**src/rtl/ks_datapath_if.sv**
```systemverilog
// Decode enum shared by the K&S datapath and its control unit, plus the bundle of
// control strobes, status outputs and RAM signals that connects the two.
package ks_pkg;

    typedef enum logic [3:0] {
        I_NOP, I_BRANCH, I_BZERO, I_BNEG, I_BOV, I_BNOV, I_BNZERO, I_BNNEG,
        I_LOAD, I_STORE, I_MOVE, I_ADD, I_SUB, I_AND, I_OR, I_HALT
    } decoded_instruction_type;

endpackage

interface ks_datapath_if #(
    parameter int DATA_W = 16,
    parameter int ADDR_W = 5
);
    import ks_pkg::*;

    logic                    branch;
    logic                    pc_enable;
    logic                    ir_enable;
    logic                    write_reg_enable;
    logic                    addr_sel;
    logic                    c_sel;
    logic [1:0]              operation;
    logic                    flags_reg_enable;
    decoded_instruction_type decoded_instruction;
    logic                    zero_op;
    logic                    neg_op;
    logic                    unsigned_overflow;
    logic                    signed_overflow;
    logic [ADDR_W-1:0]       ram_addr;
    logic [DATA_W-1:0]       data_out;
    logic [DATA_W-1:0]       data_in;
    logic [15:0]             instr_count;

    // The master is the control unit together with the RAM read port.
    modport master (
        output branch, pc_enable, ir_enable, write_reg_enable, addr_sel, c_sel,
               operation, flags_reg_enable, data_in,
        input  decoded_instruction, zero_op, neg_op, unsigned_overflow,
               signed_overflow, ram_addr, data_out, instr_count
    );

    modport slave (
        input  branch, pc_enable, ir_enable, write_reg_enable, addr_sel, c_sel,
               operation, flags_reg_enable, data_in,
        output decoded_instruction, zero_op, neg_op, unsigned_overflow,
               signed_overflow, ram_addr, data_out, instr_count
    );

endinterface

```
**src/rtl/ks_datapath.sv**
```systemverilog
// K&S processor datapath: PC, IR, decoder, 4x16 register file, ALU and flags.
// Optional retired-instruction counter enabled by defining KS_INSTR_COUNT_EN.
module ks_datapath
    import ks_pkg::*;
#(
    parameter int DATA_W = 16,
    parameter int ADDR_W = 5
) (
    input logic         clk,
    input logic         rst_n,
    ks_datapath_if.slave bus
);

    logic [ADDR_W-1:0] r_pc;
    logic [DATA_W-1:0] r_ir;
    logic [DATA_W-1:0] r_regs [4];
    logic              r_zero;
    logic              r_neg;
    logic              r_uovf;
    logic              r_sovf;

    decoded_instruction_type w_dec;
    logic [1:0]        w_sel_a;
    logic [1:0]        w_sel_b;
    logic [1:0]        w_sel_c;
    logic [1:0]        w_sel_mem;
    logic [1:0]        w_wr_sel;
    logic [DATA_W-1:0] w_a;
    logic [DATA_W-1:0] w_b;
    logic [DATA_W-1:0] w_alu;
    logic [DATA_W-1:0] w_wr_data;
    logic              w_carry;
    logic              w_uovf;
    logic              w_sovf;
    logic              w_unused_ir7;

    // NOTE: every output of a combinational block gets a default first, so no path leaves it unassigned and no latch is inferred.
    always_comb begin
        w_dec = I_NOP;
        case (r_ir[15:8])
            8'h00:   w_dec = I_NOP;
            8'h01:   w_dec = I_BRANCH;
            8'h02:   w_dec = I_BZERO;
            8'h03:   w_dec = I_BNEG;
            8'h04:   w_dec = I_BOV;
            8'h05:   w_dec = I_BNOV;
            8'h0A:   w_dec = I_BNZERO;
            8'h0B:   w_dec = I_BNNEG;
            8'h81:   w_dec = I_LOAD;
            8'h82:   w_dec = I_STORE;
            8'h91:   w_dec = I_MOVE;
            8'hA1:   w_dec = I_ADD;
            8'hA2:   w_dec = I_SUB;
            8'hA3:   w_dec = I_AND;
            8'hA4:   w_dec = I_OR;
            8'hFF:   w_dec = I_HALT;
            default: w_dec = I_NOP;
        endcase
    end

    // MOVE packs its destination where ALU ops keep operand A and uses one source for both operands.
    always_comb begin
        w_sel_c = r_ir[5:4];
        w_sel_a = r_ir[3:2];
        w_sel_b = r_ir[1:0];
        if (w_dec == I_MOVE) begin
            w_sel_c = r_ir[3:2];
            w_sel_a = r_ir[1:0];
        end
    end

    assign w_sel_mem    = r_ir[6:5];
    assign w_wr_sel     = (w_dec == I_LOAD) ? w_sel_mem : w_sel_c;
    assign w_a          = r_regs[w_sel_a];
    assign w_b          = r_regs[w_sel_b];
    assign w_wr_data    = bus.c_sel ? bus.data_in : w_alu;
    assign w_unused_ir7 = r_ir[7];

    // Bit DATA_W of the widened sum/difference is the carry out for add and the borrow for sub.
    always_comb begin
        w_carry = 1'b0;
        w_alu   = '0;
        w_uovf  = 1'b0;
        w_sovf  = 1'b0;
        case (bus.operation)
            2'b00: begin
                {w_carry, w_alu} = {1'b0, w_a} + {1'b0, w_b};
                w_uovf = w_carry;
                w_sovf = (w_a[DATA_W-1] == w_b[DATA_W-1]) && (w_alu[DATA_W-1] != w_a[DATA_W-1]);
            end
            2'b01: w_alu = w_a & w_b;
            2'b10: w_alu = w_a | w_b;
            default: begin
                {w_carry, w_alu} = {1'b0, w_a} - {1'b0, w_b};
                w_uovf = w_carry;
                w_sovf = (w_a[DATA_W-1] != w_b[DATA_W-1]) && (w_alu[DATA_W-1] != w_a[DATA_W-1]);
            end
        endcase
    end

    // NOTE: state uses non-blocking assignments so every register samples pre-edge values regardless of statement order.
    always_ff @(posedge clk) begin
        if (!rst_n) begin
            r_pc   <= '0;
            r_ir   <= '0;
            r_zero <= 1'b0;
            r_neg  <= 1'b0;
            r_uovf <= 1'b0;
            r_sovf <= 1'b0;
            // NOTE: the register file is small and architecturally defined as zero after reset, so it is cleared like ordinary flops.
            for (int i = 0; i < 4; i++) r_regs[i] <= '0;
        end else begin
            if (bus.pc_enable)
                r_pc <= bus.branch ? r_ir[ADDR_W-1:0] : r_pc + ADDR_W'(1);
            if (bus.ir_enable)
                r_ir <= bus.data_in;
            if (bus.write_reg_enable)
                r_regs[w_wr_sel] <= w_wr_data;
            if (bus.flags_reg_enable) begin
                r_zero <= (w_alu == '0);
                r_neg  <= w_alu[DATA_W-1];
                r_uovf <= w_uovf;
                r_sovf <= w_sovf;
            end
        end
    end

`ifdef KS_INSTR_COUNT_EN
    logic [15:0] r_instr_count;

    always_ff @(posedge clk) begin
        if (!rst_n)
            r_instr_count <= '0;
        else if (bus.ir_enable)
            r_instr_count <= r_instr_count + 16'd1;
    end

    assign bus.instr_count = r_instr_count;
`else
    assign bus.instr_count = '0;
`endif

    assign bus.decoded_instruction = w_dec;
    assign bus.zero_op             = r_zero;
    assign bus.neg_op              = r_neg;
    assign bus.unsigned_overflow   = r_uovf;
    assign bus.signed_overflow     = r_sovf;
    assign bus.ram_addr            = bus.addr_sel ? r_ir[ADDR_W-1:0] : r_pc;
    assign bus.data_out            = r_regs[w_sel_mem];

endmodule

```
**src/flat_wrapper.sv**
```systemverilog
// flat-port wrapper written by rule: the top's interface ports become plain ports
module ks_datapath_flat import ks_pkg::*;
#(
    parameter int DATA_W = 16,
    parameter int ADDR_W = 5
)
  (clk, rst_n, bus_branch, bus_pc_enable, bus_ir_enable, bus_write_reg_enable, bus_addr_sel, bus_c_sel, bus_operation, bus_flags_reg_enable, bus_data_in, bus_decoded_instruction, bus_zero_op, bus_neg_op, bus_unsigned_overflow, bus_signed_overflow, bus_ram_addr, bus_data_out, bus_instr_count);
  ks_datapath_if #(.DATA_W(DATA_W), .ADDR_W(ADDR_W)) bus_i ();
  input logic clk;
  input logic rst_n;
  input wire logic [$bits(bus_i.branch)-1:0] bus_branch;
  input wire logic [$bits(bus_i.pc_enable)-1:0] bus_pc_enable;
  input wire logic [$bits(bus_i.ir_enable)-1:0] bus_ir_enable;
  input wire logic [$bits(bus_i.write_reg_enable)-1:0] bus_write_reg_enable;
  input wire logic [$bits(bus_i.addr_sel)-1:0] bus_addr_sel;
  input wire logic [$bits(bus_i.c_sel)-1:0] bus_c_sel;
  input wire logic [$bits(bus_i.operation)-1:0] bus_operation;
  input wire logic [$bits(bus_i.flags_reg_enable)-1:0] bus_flags_reg_enable;
  input wire logic [$bits(bus_i.data_in)-1:0] bus_data_in;
  output wire logic [$bits(bus_i.decoded_instruction)-1:0] bus_decoded_instruction;
  output wire logic [$bits(bus_i.zero_op)-1:0] bus_zero_op;
  output wire logic [$bits(bus_i.neg_op)-1:0] bus_neg_op;
  output wire logic [$bits(bus_i.unsigned_overflow)-1:0] bus_unsigned_overflow;
  output wire logic [$bits(bus_i.signed_overflow)-1:0] bus_signed_overflow;
  output wire logic [$bits(bus_i.ram_addr)-1:0] bus_ram_addr;
  output wire logic [$bits(bus_i.data_out)-1:0] bus_data_out;
  output wire logic [$bits(bus_i.instr_count)-1:0] bus_instr_count;
  assign bus_i.branch = bus_branch;
  assign bus_i.pc_enable = bus_pc_enable;
  assign bus_i.ir_enable = bus_ir_enable;
  assign bus_i.write_reg_enable = bus_write_reg_enable;
  assign bus_i.addr_sel = bus_addr_sel;
  assign bus_i.c_sel = bus_c_sel;
  assign bus_i.operation = bus_operation;
  assign bus_i.flags_reg_enable = bus_flags_reg_enable;
  assign bus_i.data_in = bus_data_in;
  assign bus_decoded_instruction = bus_i.decoded_instruction;
  assign bus_zero_op = bus_i.zero_op;
  assign bus_neg_op = bus_i.neg_op;
  assign bus_unsigned_overflow = bus_i.unsigned_overflow;
  assign bus_signed_overflow = bus_i.signed_overflow;
  assign bus_ram_addr = bus_i.ram_addr;
  assign bus_data_out = bus_i.data_out;
  assign bus_instr_count = bus_i.instr_count;
  ks_datapath #(.DATA_W(DATA_W), .ADDR_W(ADDR_W)) u_core (.clk(clk), .rst_n(rst_n), .bus(bus_i));
endmodule
```
**config.mk**
```make
export PLATFORM = ihp-sg13g2
export DESIGN_NAME = ks_datapath_flat
export DESIGN_NICKNAME = d
export VERILOG_FILES = /design/src/rtl/ks_datapath_if.sv /design/src/rtl/ks_datapath.sv /design/src/flat_wrapper.sv
export SDC_FILE = /design/constraint.sdc
export NUM_CORES = 1
export LEC_CHECK = 0
export ABC_AREA = 1
export BUFFER_PORTS_ARGS = -buffer_cell sg13g2_buf_1
export CAP_MARGIN = 5
export CORE_ASPECT_RATIO = 0.9
export CORE_MARGIN = 24
export CORE_UTILIZATION = 61
export DETAILED_ROUTE_END_ITERATION = 10
export PLACE_DENSITY = 0.83
export SYNTH_ARGS = -nofsm -noshare
export SYNTH_HDL_FRONTEND = slang
export SYNTH_SLANG_ARGS = --single-unit
```
**constraint.sdc**
```tcl
create_clock -name clk -period 3.9 [get_ports clk]
set_input_delay 0.39 -clock clk [delete_from_list [all_inputs] [get_ports clk]]
set_output_delay 0.39 -clock clk [all_outputs]
set_load 0.02 [all_outputs]
```
==> impl_metrics.ini, run 1 <==
[critical_path]
cp-end-kind = flop
cp.arrival_ns = 3.67
slowest_stage = dfrbpq_1
path_common_cell = nand2_2
critPathLaunchType = flop
cp.required_ns = 4.07
worst_path_largest_cell_delay_ns = 0.26
crit_fanout = 8
path_class = flop to flop

[logic_synthesis]
syn-cell-area_um2 = 13000
yosys_register_bits = 92
netlist_top_cells_area = dfrbpq_1 35%, nand2_1 12%, a21oi_1 10%
ys_seq_area_share_pct = 34.8
synth_comb_area_leader = simple AND/OR/NAND/NOR gates
synthMuxAreaShare_pct = 0
netlist.area_leader.share_pct = 34.8
synth-compound-area-share_pct = 25.4
syn_area_per_cell_um2 = 11.8
synth_cell_types = 36
synth-xor-area-share_pct = 0.112
synthSimpleGateAreaFrac_pct = 29.0
ys_dominant_reg_cell = dfrbpq_1
yosysWarnings = 1
yosysTopAreaCell = dfrbpq_1
synthCells = 1099

[sta]
worst_slew_pin_slew_ns = 0.875
period_share_pct = 89.6
setup_viol = 0
tns_ns = 0
fmax_mhz = 286
finalHoldViolations = 0
fanout_violations = 1
finalCriticalPeriod_ns = 3.49
grt_setup_unrepaired = false
slew_viol_final = 0
skew_ns = 0.00891
hold_ws_ns = 0.288
timing.slew.headroom_pct = 65.1

[layout]
drive_above_1_share_pct = 6.35
syn_to_final_growth_pct = 14.0
seqCellArea_um2 = 4510
layout.cells.non_filler = 1276
multiInputGateArea_um2 = 7060
antenna_cells = 0
fin_nets = 1301
fillers = 1042

[die]
coreArea_um2 = 20300
fp.dieH_um = 186
die_w_um = 202
start_util_pct = 63.8
num_rows = 35
tap_cells = 0
num_io_pins = 72
dieArea_um2 = 37600

[clock_network]
cts_sinks = 92
cts_tree = built
clk_pin_slew_ns = 0.03
h-tree-depth = 4
clock_path_buffers = 2
cts_made_buffers = 17
cts-hold-fix-buffers = 0
clk_latency_ns = 0.30
clock-root-buffer = buf_8

[status]
status = complete, but fails checks
violations = fanout limit

[power_and_ir_drop]
irDropWorstVdd_mv = 10.2
p_leak_nw = 412
power_density_nw_per_um2 = 184
finalPower_mw = 2.73

[drt]
drc = 0
wl_metal3_um = 13000
vias = 7938
wl_metal4_um = 2130
wl_um = 30400
routedLengthmetal2_um = 15300
viasPerCell = 6.22
drt_iter0_markers = 561
routed.top_layer = Metal5
drt-wirelength-per-cell_um = 23.8
final_antenna_net_count = 0
drtPass1Iterations = 5

[flow_run]
drv_cap = 0

[min_path]
hold_class = input port to flop

[global_route]
grt_pass1_wl_um = 47000
antenna_found_initial = 0
grt_max_degree = 17
grt-ovfl-total = 0
grt_pass1_vias = 7348
grt_usage_pct = 10.7

[placed_design]
place_congestion = 0.530
placed_cells = 1250
dpl.hpwl_um = 24000
placement.io_buffers = 55
==> path summary, 6_finish.rpt <==
kind,startpoint,to,slack [ns],cells after the start
worst max-delay path,u_core.r_ir[9]$_SDFFE_PN0P_,u_core.r_regs[3][15]$_DFFE_PP_,0.41,29
worst min-delay path,bus_data_in[8],u_core.r_ir[8]$_SDFFE_PN0P_,0.29,3
worst max register to register,u_core.r_ir[9]$_SDFFE_PN0P_,u_core.r_regs[3][15]$_DFFE_PP_,0.41,29
worst min register to register,u_core.r_ir[13]$_SDFFE_PN0P_,u_core.r_ir[13]$_SDFFE_PN0P_,0.31,2
==> through the flow <==
step / area (um2) / setup slack (ns) / utilization (%)
6_report: 14800 / 0.405 / 72.7
5_1_grt: 14800 / 0.0862 / 72.7
4_1_cts: 14700 / 0.278 / 72.5
3_5_place_dp: 14000 / 0.332 / 68.7
3_3_place_gp: 14000 / 0.489 / 68.7
2_1_floorplan: 13700 / 1.17 / -
==> placed cells by master (no fill, tap or decap), types with 16 or more instances in the layout <==
cell      instances
nand2_1         223
a21oi_1         150
o21ai_1         143
buf_1           124
inv_1           121
dfrbpq_1         92
tiehi            92
nand3_1          69
nor2_1           60
nand2_2          44
a22oi_1          43
tielo            16
buf_16           16
==> per-layer routing <==
layer   track usage, %  vias to the layer above
Metal2            27.4                     3566
Metal1               -                     3964
Metal3            16.3                      403
Metal4           0.443                        5
Metal5               0                        -
==> flip-flops by register name (all words and copies together), names as in the netlist, named ones only <==
signal / flops
u_core.bus.signed_overflow: 1
u_core.bus.unsigned_overflow: 1
u_core.bus.zero_op: 1
u_core.r_regs: 64
u_core.bus.neg_op: 1
u_core.r_pc: 5
u_core.r_ir: 15
==> cell type report <==
type | count | share of cell area (%)
Tie cell | 108 | 5.30
Inverter | 125 | 4.90
Multi-Input combinational cell | 804 | 47.8
Sequential cell | 92 | 30.5
Clock buffer | 17 | 5.07
Clock inverter | 4 | 0.147
Timing Repair Buffer | 126 | 6.31
==> where the power goes <==
group | total [mW] | switching, mW | internal, mW
Sequential | 1.38 | 0.0361 | 1.34
Combinational | 0.435 | 0.304 | 0.131
Clock | 0.915 | 0.298 | 0.617
==> Yosys cell counts, types with 9 or more instances <==
cell type and n:
a21oi_1 150, a22oi_1 43, buf_1 67, dfrbpq_1 92, inv_1 117, nand2_1 223
nand2_2 44, nand2b_1 15, nand3_1 69, nor2_1 60, nor2b_1 9, nor3_1 11
o21ai_1 143
==> timing repair <==
| action | CTS | global route |
|---|---|---|
| endpoints found under the setup margin | 0 | 5 |
| setup buffers | 0 | 5 |
| resized for setup | 0 | 0 |
| hold endpoints to repair | 0 | 0 |
==> cell families after synthesis <==
kind of cell / Yosys count
compound gates: 348
xor+xnor: 1
buf+inv: 201
flops: 92
other cells: 2
simple gates: 455
==> critical path, delay by kind of cell (launching register included) <==
kind,cells,cell delay [ns]
AO/OA/AOI/OAI,3,0.27
buffers and inverters,7,1.03
flip-flops,1,0.26
AND/OR/NAND/NOR,19,1.80
No activity file was read; power rests on OpenSTA's default activity.
==> inputs of run 2 (changes only) <==
- CORE_ASPECT_RATIO: 0.9 -> not set
==> run 2 against run 1 <==
Compared with the run above: the run still ends with fanout limit unresolved; first-iteration DRC count up 16%; clock-buffer cell count unchanged; maximum frequency about the same; critical endpoint is now u_core.r_regs[1][15]$_SDFFCE_PN0P_; critical path type unchanged; sequential power is essentially flat; setup slack improved by 0.0027 ns; largest cell class unchanged; non-clock buffer count increased by 1; register-to-register slack about the same; sequential cell count did not move; cell count barely moved; critical path depth rose by 10; cell area barely moved; combinational power barely moved.
==> impl_metrics.ini, run 2 (synthesis gave the netlist of run 1 again) <==
[status]
status = complete, but fails checks
violations = fanout limit

[drt]
viasPerCell = 6.06
wl_metal3_um = 12500
wl_um = 30200
drtPass1Iterations = 5
drc = 0
vias = 7735
drt_iter0_markers = 651
final_antenna_net_count = 0
routedLengthmetal2_um = 15200
drt-wirelength-per-cell_um = 23.7
wl_metal4_um = 2480

[clock_network]
cts-hold-fix-buffers = 0
clk_pin_slew_ns = 0.03
cts_resized = 0
cts_sinks = 92
clock_path_buffers = 2
cts_tree = built
cts_made_buffers = 17
postCtsSetupBuffers = 0
clk_latency_ns = 0.30
clock-root-buffer = buf_8
h-tree-depth = 4

[sta]
setup_viol = 0
worst_slew_pin_slew_ns = 0.386
finalCriticalPeriod_ns = 3.49
skew_ns = 0.00426
timing.slew.headroom_pct = 84.6
fanout_violations = 1
slew_viol_final = 0
timing.final.ws_setup_ns = 0.408
fmax_mhz = 286
finalHoldViolations = 0
tns_ns = 0
period_share_pct = 89.5
grt_setup_unrepaired = false

[die]
start_util_pct = 63.7
dieArea_um2 = 37500
coreArea_um2 = 20300
tap_cells = 0
num_rows = 37
fp.dieH_um = 194
die_w_um = 194
num_io_pins = 72

[layout]
most-common-layout-cells = 223 x nand2_1, 150 x a21oi_1, 143 x o21ai_1
fin_nets = 1302
largest_reg_flops = 64
final_common_cell = nand2_1
fillers = 1076
antenna_cells = 0
largestRegisters = u_core.r_regs (64), u_core.r_ir (15), u_core.r_pc (5)
drive_above_1_share_pct = 6.34
largest_register = u_core.r_regs
syn_to_final_growth_pct = 14.1

[critical_path]
worst_path_largest_cell_delay_ns = 0.26
cp_top_family = simple AND/OR/NAND/NOR gates
cp-end-kind = flop
r2r-end = u_core.r_regs[1][15]$_SDFFCE_PN0P_
crit_fanout = 8
cp.required_ns = 4.08
slowest_stage = dfrbpq_1
path_common_cell = nand2_2
critPathLaunchType = flop
r2r_start = u_core.r_ir[9]$_SDFFE_PN0P_
cp.arrival_ns = 3.67
cp_num_buf_inv = 3
reg2reg_slack_ns = 0.41
path_class = flop to flop
worstRegToRegCells = 39

[power_and_ir_drop]
power_density_nw_per_um2 = 184
p_sw_mw = 0.628
combPwrFrac_pct = 15.9
irDropWorstVdd_mv = 8.38
p_clk_share_pct = 33.4
pwr-share-seq_pct = 50.7
p_leak_nw = 410
p_int_mw = 2.09
swShare_pct = 23.1

[global_route]
grt-ovfl-total = 0
grt_usage_pct = 10.8
grt_pass1_wl_um = 46500
grt_pass1_vias = 7338
antenna_found_initial = 0
grt_max_degree = 17

[min_path]
min_delay_worst_endpoint = u_core.r_ir[14]$_SDFFE_PN0P_
holdCritStartpoint = bus_data_in[14]
hold_class = input port to flop
holdPathStages = 3

[placed_design]
dp_worst_setup_slack_ns = 0.379
placement.io_buffers = 55
dpl.hpwl_um = 24200
place_congestion = 0.513

[flow_run]
drv_cap = 0
==> run 2: layout make-up <==
type,instances,area [um2],area share [%]
flip-flops and latches,92,4510,30.5
inverters,125,724,4.90
repair buffers,127,940,6.36
clock buffers,17,749,5.07
clock inverters,4,21.8,0.147
tie cells,108,784,5.30
multi-input cells,804,7060,47.8
==> run 2: worst register-to-register path, delay by kind of cell (launching register included) <==
family,cells,stage delay (ns)
buf+inv,3,0.43
simple gates,34,2.51
flops,1,0.26
compound gates,2,0.16
==> run 2: power groups by stage <==
stage | logic, mW | registers [mW] | clock network (mW)
floorplan | 0.326 | 1.37 | 0
global placement | 0.408 | 1.38 | 0
detailed placement | 0.419 | 1.39 | 0
CTS | 0.422 | 1.38 | 0.921
global route | 0.480 | 1.38 | 0.955
finish | 0.433 | 1.38 | 0.907
==> run 2: stage by stage <==
stage | power [mW] | std cells | hold WS [ns] | cell area (um2) | util [%]
finish | 2.72 | 1277 | 0.288 | 14800 | 72.7
detailed placement | 1.81 | 1253 | 0.296 | 14000 | 68.7
global route | 2.82 | 1277 | 0.274 | 14800 | 72.7
floorplan | 1.70 | 1205 | 0.278 | 13700 | -
CTS | 2.72 | 1274 | 0.267 | 14700 | 72.5
global placement | 1.79 | 1253 | 0.292 | 14000 | 68.7
==> run 2: how the worst max path moves through the flow <==
| stage | start | to | slack [ns] | cells after the start |
|---|---|---|---|---|
| 6_report | u_core.r_ir[9]$_SDFFE_PN0P_ | u_core.r_regs[1][15]$_SDFFCE_PN0P_ | 0.41 | 39 |
| 5_1_grt | u_core.r_ir[9]$_SDFFE_PN0P_ | u_core.r_regs[3][15]$_DFFE_PP_ | 0.08 | 37 |
| 4_1_cts | u_core.r_ir[9]$_SDFFE_PN0P_ | u_core.r_regs[1][15]$_SDFFCE_PN0P_ | 0.35 | 37 |
| 3_5_place_dp | u_core.r_ir[9]$_SDFFE_PN0P_ | u_core.r_regs[1][15]$_SDFFCE_PN0P_ | 0.38 | 37 |
| 3_3_place_gp | u_core.r_ir[9]$_SDFFE_PN0P_ | u_core.r_regs[2][15]$_SDFFCE_PN0P_ | 0.56 | 37 |
| 2_1_floorplan | u_core.r_ir[9]$_SDFFE_PN0P_ | u_core.r_regs[2][15]$_SDFFCE_PN0P_ | 1.17 | 39 |
==> run 2: per-layer routing <==
metal,GRT usage (%),share of wire [%],vias to the layer above
Metal4,1.06,8.2,12
Metal2,27.5,50,3401
Metal3,16.1,41,362
Metal5,0,0.15,-
Metal1,-,-,3960
